===== config.mk =====
export PLATFORM = ihp-sg13g2
export DESIGN_NAME = bht_assoc_param
export DESIGN_NICKNAME = d
export VERILOG_FILES = /design/src/rtl/bht_assoc_param.sv
export SDC_FILE = /design/constraint.sdc
export NUM_CORES = 2
export LEC_CHECK = 0
export BUFFER_PORTS_ARGS = -buffer_cell sg13g2_buf_2
export CAP_MARGIN = 20
export CORE_ASPECT_RATIO = 0.6
export CORE_MARGIN = 25
export CORE_UTILIZATION = 60
export CTS_BUF_LIST = sg13g2_buf_8
export DETAILED_ROUTE_END_ITERATION = 8
export PLACE_DENSITY = 0.76
export SETUP_SLACK_MARGIN = 0.5
export SYNTH_ARGS = -nofsm -noshare
export SYNTH_HDL_FRONTEND = slang
export SYNTH_SLANG_ARGS = --single-unit
export TNS_END_PERCENT = 1

===== constraint.sdc =====
create_clock -name CLK -period 4.57 [get_ports CLK]
set_clock_uncertainty 0.05 [all_clocks]
set_input_delay 0.6855 -clock CLK [delete_from_list [all_inputs] [get_ports CLK]]
set_output_delay 0.6855 -clock CLK [all_outputs]
set_load 0.05 [all_outputs]

===== src/rtl/bht_assoc_param.sv =====
// Set-associative branch history/target table: combinational lookups in IF/ID/EXE,
// allocation from ID and counter training from EXE land on the next enabled CLK edge.
module bht_assoc_param #(
    parameter int PC_W  = 10,
    parameter int SET_W = 4,
    parameter int WAY_W = 2,
    parameter int CTR_W = 2,
    parameter int REPL  = 0
) (
    input  logic            CLK,
    input  logic            nrst,
    input  logic            en,
    input  logic            stall,
    input  logic            isr_running,
    input  logic            inv_req,
    output logic            inv_busy,
    input  logic [PC_W-1:0] if_pc,
    output logic            if_hit,
    output logic            if_prediction,
    output logic [PC_W-1:0] if_pbt,
    input  logic [PC_W-1:0] id_pc,
    input  logic [PC_W-1:0] id_target,
    input  logic            id_is_jump,
    input  logic            id_is_btype,
    output logic            id_jump_in_bht,
    input  logic [PC_W-1:0] exe_pc,
    input  logic            exe_is_branch,
    input  logic            exe_taken,
    output logic [1:0]      exe_correction,
    output logic [PC_W-1:0] exe_pbt,
    output logic [PC_W-1:0] exe_cni,
    output logic            flush
);

    localparam int SETS  = 1 << SET_W;
    localparam int WAYS  = 1 << WAY_W;
    localparam int TAG_W = PC_W - SET_W + 1;
    localparam logic [CTR_W-1:0] CTR_MAX  = {CTR_W{1'b1}};
    localparam logic [CTR_W-1:0] CTR_WEAK = CTR_MAX >> 1;

    typedef enum logic {S_IDLE, S_SWEEP} state_t;

    typedef struct packed {
        logic             hit;
        logic [WAY_W-1:0] way;
    } look_t;

    logic [WAYS-1:0]  r_valid [SETS];
    logic [TAG_W-1:0] r_tag   [SETS][WAYS];
    logic [PC_W-1:0]  r_tgt   [SETS][WAYS];
    logic [CTR_W-1:0] r_ctr   [SETS][WAYS];
    logic [WAY_W-1:0] r_fifo  [SETS];
    logic [7:0]       r_lfsr;
    logic             r_flush_state;
    logic [SET_W-1:0] r_sweep_idx;
    state_t           r_state;
    state_t           w_state_nxt;

    logic             w_busy;
    look_t            w_if_lk;
    look_t            w_id_lk;
    look_t            w_exe_lk;
    logic [SET_W-1:0] w_if_set;
    logic [SET_W-1:0] w_id_set;
    logic [SET_W-1:0] w_exe_set;
    logic             w_if_hit;
    logic             w_id_hit;
    logic             w_exe_hit;
    logic [CTR_W-1:0] w_exe_ctr;
    logic [CTR_W-1:0] w_ctr_trained;
    logic [CTR_W-1:0] w_alloc_ctr;
    logic             w_exe_pred;
    logic             w_mispredict;
    logic             w_flush_nxt;
    logic             w_alloc;
    logic             w_train;
    logic             w_has_inv;
    logic [WAY_W-1:0] w_inv_way;
    logic [WAY_W-1:0] w_victim;
    logic             w_lfsr_fb;

    // More than one matching way is treated as a miss rather than picking one.
    function automatic look_t lookup(input logic [PC_W-1:0] pc, input logic isr);
        look_t            res;
        logic [SET_W-1:0] s_idx;
        int               n;
        res   = '0;
        n     = 0;
        s_idx = pc[SET_W-1:0];
        for (int w = 0; w < WAYS; w++) begin
            if (r_valid[s_idx][w] && (r_tag[s_idx][w] == {isr, pc[PC_W-1:SET_W]})) begin
                n       = n + 1;
                res.way = WAY_W'(w);
            end
        end
        res.hit = (n == 1);
        return res;
    endfunction

    assign w_busy    = (r_state == S_SWEEP);
    assign w_if_set  = if_pc[SET_W-1:0];
    assign w_id_set  = id_pc[SET_W-1:0];
    assign w_exe_set = exe_pc[SET_W-1:0];

    always_comb begin
        w_if_lk  = lookup(if_pc, isr_running);
        w_id_lk  = lookup(id_pc, isr_running);
        w_exe_lk = lookup(exe_pc, isr_running);
    end

    assign w_if_hit  = !w_busy && w_if_lk.hit;
    assign w_id_hit  = !w_busy && w_id_lk.hit;
    assign w_exe_hit = !w_busy && w_exe_lk.hit;

    assign inv_busy       = w_busy;
    assign if_hit         = w_if_hit;
    assign if_prediction  = w_if_hit && r_ctr[w_if_set][w_if_lk.way][CTR_W-1];
    assign if_pbt         = w_if_hit ? r_tgt[w_if_set][w_if_lk.way] : '0;
    assign id_jump_in_bht = id_is_jump && w_id_hit;

    assign w_exe_ctr      = r_ctr[w_exe_set][w_exe_lk.way];
    assign w_exe_pred     = w_exe_hit && w_exe_ctr[CTR_W-1];
    assign w_mispredict   = !w_busy && exe_is_branch && (w_exe_pred != exe_taken);
    assign exe_correction = w_mispredict ? {1'b1, exe_taken} : 2'b00;
    assign exe_pbt        = w_exe_hit ? r_tgt[w_exe_set][w_exe_lk.way] : '0;
    assign exe_cni        = exe_pc + PC_W'(1);
    assign flush          = r_flush_state || w_mispredict;

    // A mispredict flushes for two cycles; an unknown jump in ID flushes the cycle after.
    always_comb begin
        w_flush_nxt = 1'b0;
        if (r_flush_state) begin
            w_flush_nxt = 1'b0;
        end else if (w_mispredict) begin
            w_flush_nxt = 1'b1;
        end else begin
            w_flush_nxt = !w_busy && id_is_jump && !w_id_lk.hit;
        end
    end

    always_comb begin
        w_has_inv = 1'b0;
        w_inv_way = '0;
        for (int w = WAYS - 1; w >= 0; w--) begin
            if (!r_valid[w_id_set][w]) begin
                w_has_inv = 1'b1;
                w_inv_way = WAY_W'(w);
            end
        end
        w_victim = w_inv_way;
        if (!w_has_inv) begin
            if (REPL == 0) begin
                w_victim = r_fifo[w_id_set];
            end else begin
                w_victim = r_lfsr[WAY_W-1:0];
            end
        end
    end

    assign w_alloc     = en && !stall && !w_busy && (id_is_jump || id_is_btype) && !w_id_lk.hit;
    assign w_alloc_ctr = id_is_jump ? CTR_MAX : CTR_WEAK;
    assign w_train     = en && !stall && !w_busy && exe_is_branch && w_exe_lk.hit
                         && !(w_alloc && (w_id_set == w_exe_set) && (w_victim == w_exe_lk.way));

    always_comb begin
        w_ctr_trained = w_exe_ctr;
        if (exe_taken) begin
            if (w_exe_ctr != CTR_MAX) begin
                w_ctr_trained = w_exe_ctr + CTR_W'(1);
            end
        end else if (w_exe_ctr != '0) begin
            w_ctr_trained = w_exe_ctr - CTR_W'(1);
        end
    end

    always_comb begin
        w_state_nxt = r_state;
        case (r_state)
            S_IDLE:  if (inv_req) w_state_nxt = S_SWEEP;
            S_SWEEP: if (r_sweep_idx == {SET_W{1'b1}}) w_state_nxt = S_IDLE;
            default: w_state_nxt = S_IDLE;
        endcase
    end

    assign w_lfsr_fb = r_lfsr[7] ^ r_lfsr[5] ^ r_lfsr[4] ^ r_lfsr[3];

    always_ff @(posedge CLK) begin
        if (!nrst) begin
            for (int s = 0; s < SETS; s++) begin
                r_valid[s] <= '0;
                r_fifo[s]  <= '0;
                for (int w = 0; w < WAYS; w++) begin
                    r_ctr[s][w] <= '0;
                end
            end
            r_lfsr        <= 8'h01;
            r_flush_state <= 1'b0;
            r_state       <= S_IDLE;
            r_sweep_idx   <= '0;
        end else if (en) begin
            r_lfsr        <= {r_lfsr[6:0], w_lfsr_fb};
            r_flush_state <= w_flush_nxt;
            r_state       <= w_state_nxt;
            if (w_busy) begin
                r_valid[r_sweep_idx] <= '0;
                r_fifo[r_sweep_idx]  <= '0;
                r_sweep_idx          <= r_sweep_idx + SET_W'(1);
            end else if (inv_req) begin
                r_sweep_idx <= '0;
            end
            if (w_train) begin
                r_ctr[w_exe_set][w_exe_lk.way] <= w_ctr_trained;
            end
            if (w_alloc) begin
                r_valid[w_id_set][w_victim] <= 1'b1;
                r_ctr[w_id_set][w_victim]   <= w_alloc_ctr;
                if (!w_has_inv && (REPL == 0)) begin
                    r_fifo[w_id_set] <= r_fifo[w_id_set] + WAY_W'(1);
                end
            end
        end
    end

    // Tag and target payload are only meaningful under a valid bit, so they carry no reset.
    always_ff @(posedge CLK) begin
        if (w_alloc) begin
            r_tag[w_id_set][w_victim] <= {isr_running, id_pc[PC_W-1:SET_W]};
            r_tgt[w_id_set][w_victim] <= id_target;
        end
    end

endmodule


==> results.md <==
* Post-route ant nets at 0
* Max-slew violations at 0
* Required time worst endpoint at 3.83 ns
* CP max FO at 8
* Max Fclk at 246 MHz
* Peak VDD IR at 0.00706 V
* Hold_ws at 0.270 ns
* CP Capture Type: primary output
* Clk buf depth at 4
* Well tap count at 0
* DRC at 0
* Tcrit/Tclk final at 89.1%
* CP Launch Type: input pin
* Worst Setup SP: id_pc[2]
* Post-CTS Hold Buffers at 0
* Die Width at 702 um
* Vias at 57900
* Worst Tran Pin Value at 0.687 ns
* WP data arrival at 3.33 ns
* Seq cells post-synth at 1318
* Ports at 87
* Inserted Clock Buffers at 214
* Mapped Area at 153000 sq um
* CTS H-Tree Depth at 5
* Final setup vio count at 0
* # fillers at 11300
* Clock slew at reported path FFs at 0.04 ns
* Hold_sp: r_tag[0][9]$_DFFE_PP_
* Final wirelength at 387000 um
* Area Overhead vs Synth at 7.29%
* Die area at 310000 sq um
* Pin count of the biggest net entering global routing at 17
* Clk Latency, worst-skew pair at 0.52 ns
* Critical path, cell by cell: buf_2 > buf_2 > buf_2 > nand2_1 > nor3_1 > nor4_2 > a221oi_1 > and4_1 > o21ai_1 > a221oi_1 > a21o_2 > buf_8 > and3_1 > buf_2
* Worst slew margin at 72.6%
* Worst min-delay path category: reg2reg
* Iter 0 DRT Violations at 4759
* Max_cap viols at 0
* Max-fanout violation count at 1
* Worst r2r src: r_tag[14][9]$_DFFE_PP_
* CTS tree: done
* Post-Syn Area per Cell at 23.1 sq um
* Die Span Y at 441 um
* Vias in the first global route at 59900
* Initial Util at 60.4%
* CTS sink count at 1318
* Crit path largest cell delay at 0.29 ns
* YS warnings at 1
* Drt first pass iters at 5
* Setup TNS at 0 ns
* Grt ovf at 0
* Clock root buffer master: buf_8
* Min Tclk post-route at 4.07 ns
* Vias per inst at 7.23
* DR WL/cell at 48.3 um
* First-pass GRT wire length at 540000 um
* Dpl hpwl at 306000 um
* Violated checks: max-fanout violations
* Final nets at 8050
* Gr usage total at 15.5%
* Initial antenna violation count at 0
* Layout cell share with drive strength beyond 1 at 9.71%
* Placeable Area at 254000 sq um
* Total power at 0.0257 W
* Gp weighted congestion at 0.598
* Worst path most repeated cell: buf_2
* # rows at 103
* CP max-delay cell: a221oi_1
* Status: finished, violations left
* Library cells used by synthesis at 39
* Register area share after synthesis at 42.2%
* Cells after synthesis at 6628
* RSZ-0062 raised after global routing: yes
* Ant. Diodes at 0
* CP Class: in2out
* P_leak at 6640 nW
* Power Density at 157 nW/um^2
* I/O Buffers at 86
* Final Hold Violating Endpoints at 0
[synth_stat cells (all sizes together)]
cell,number,share of area (%)
a21o,66,0.55
a21oi,158,0.95
a221oi,88,0.83
a22oi,42,0.30
and2,178,1.1
and3,13,0.11
and4,13,0.12
buf,1341,9.6
dfrbpq,1318,42
inv,56,0.20
mux2,1259,15
mux4,876,22
nand2,384,1.8
nand2b,38,0.23
nand3,93,0.55
nand3b,9,0.075
nand4,31,0.22
nor2,160,0.78
nor2b,39,0.23
nor3,58,0.37
nor4,35,0.41
o21ai,240,1.4
or2,9,0.053
or3,14,0.12
or4,2,0.019
tiehi,1,0.0047
xnor2,90,0.85
xor2,17,0.16
[through the flow]
| stage | util (%) | worst slack (ns) | instance area [sq um] | cells |
|---|---|---|---|---|
| floorplan | - | 0.960 | 163000 | 7945 |
| global placement | 62.4 | 0.0502 | 158000 | 7766 |
| detailed placement | 62.4 | 0.0333 | 158000 | 7766 |
| CTS | 64.6 | 0.456 | 164000 | 7994 |
| global route | 64.8 | 0.371 | 164000 | 8004 |
| finish | 64.8 | 0.500 | 164000 | 8004 |
[per-layer routing]
metal	track usage, %	routed length [um]
Metal2	29.8	158000
Metal3	30.1	204000
Metal4	0.616	15500
Metal5	1.18	9260
[worst paths after layout]
check	end	slack, ns	cells past startpoint
hold / removal	r_tag[0][9]$_DFFE_PP_	0.27	2
hold reg to reg	r_tag[0][9]$_DFFE_PP_	0.27	2
setup / recovery	id_jump_in_bht	0.50	14
setup reg to reg	r_tag[11][12]$_DFFE_PP_	1.09	15
[worst max-delay path, delay by kind of cell]
kind | cells | cell delay, ns
simple gates | 5 | 0.98
buf+inv | 5 | 0.88
compound gates | 4 | 0.77
[registers in the layout, summed over array words and instances (netlist names)]
| register | cells |
|---|---|
| r_tgt | 640 |
| inv_busy | 1 |
| r_valid | 64 |
| r_flush_state | 1 |
| r_fifo | 32 |
| r_ctr | 128 |
| r_tag | 448 |
| r_sweep_idx | 4 |
[repair_timing]
item,CTS,global route
setup buffers,8,10
setup endpoints to repair,29,27
pin swaps,11,13
gates cloned,0,0
gates resized for setup,66,76
[power by group]
| part | internal, W | switching, W | total [W] |
|---|---|---|---|
| Clock | 0.00354 | 0.00314 | 0.00669 |
| Sequential | 0.0162 | 0.000284 | 0.0164 |
| Combinational | 0.00144 | 0.00116 | 0.00260 |
[cells in the final DEF (no fill, tap or decap), types with 2 or more instances in the layout]
master    synthesis  final
dfrbpq_1       1318   1318
tiehi             1   1318
mux2_1         1259   1259
mux4_1          876    876
buf_1           827    691
nand2_1         379    378
buf_2           165    317
buf_8           160    292
o21ai_1         240    240
and2_1          178    177
nor2_1          152    150
a21oi_1         155    147
buf_4           165     98
nand3_1          93     93
xnor2_1          90     90
a221oi_1         88     88
a21o_1           65     65
inv_1            56     55
nor3_1           52     52
a22oi_1          42     42
nand2b_1         38     38
nor2b_1          38     37
nand4_1          31     31
nor4_2           22     25
xor2_1           17     17
or3_1            14     14
and3_1           13     12
and4_1           13     12
a21oi_2           3     11
nor2_2            8     10
nor4_1           13     10
nand3b_1          9      9
nand2_2           5      6
nor3_2            6      6
or2_1             9      6
or2_2             0      3
nor2b_2           1      2
or4_1             2      2
[logic make-up after synthesis]
kind of cell | count (synthesis) | share of synthesized area [%]
other | 1 | 0.00474
xor gates and xnor gates | 107 | 1.01
DFF | 1318 | 42.2
AOI/OAI and AO/OA | 594 | 4.05
and+or+nand+nor | 1076 | 6.17
muxes | 2135 | 36.7
buffers and inverters | 1397 | 9.84
[area by class of cell]
| type | instances | area (sq um) | share of cell area, % |
|---|---|---|---|
| Clock inverter | 1 | 7.26 | 0.00442 |
| Multi-Input combinational cell | 3912 | 73500 | 44.8 |
| Sequential cell | 1318 | 64600 | 39.3 |
| Clock buffer | 219 | 5170 | 3.15 |
| Tie cell | 1318 | 9570 | 5.83 |
| Inverter | 56 | 310 | 0.189 |
| Timing Repair Buffer | 1180 | 11100 | 6.75 |
Power figures use the tool's default switching activity.
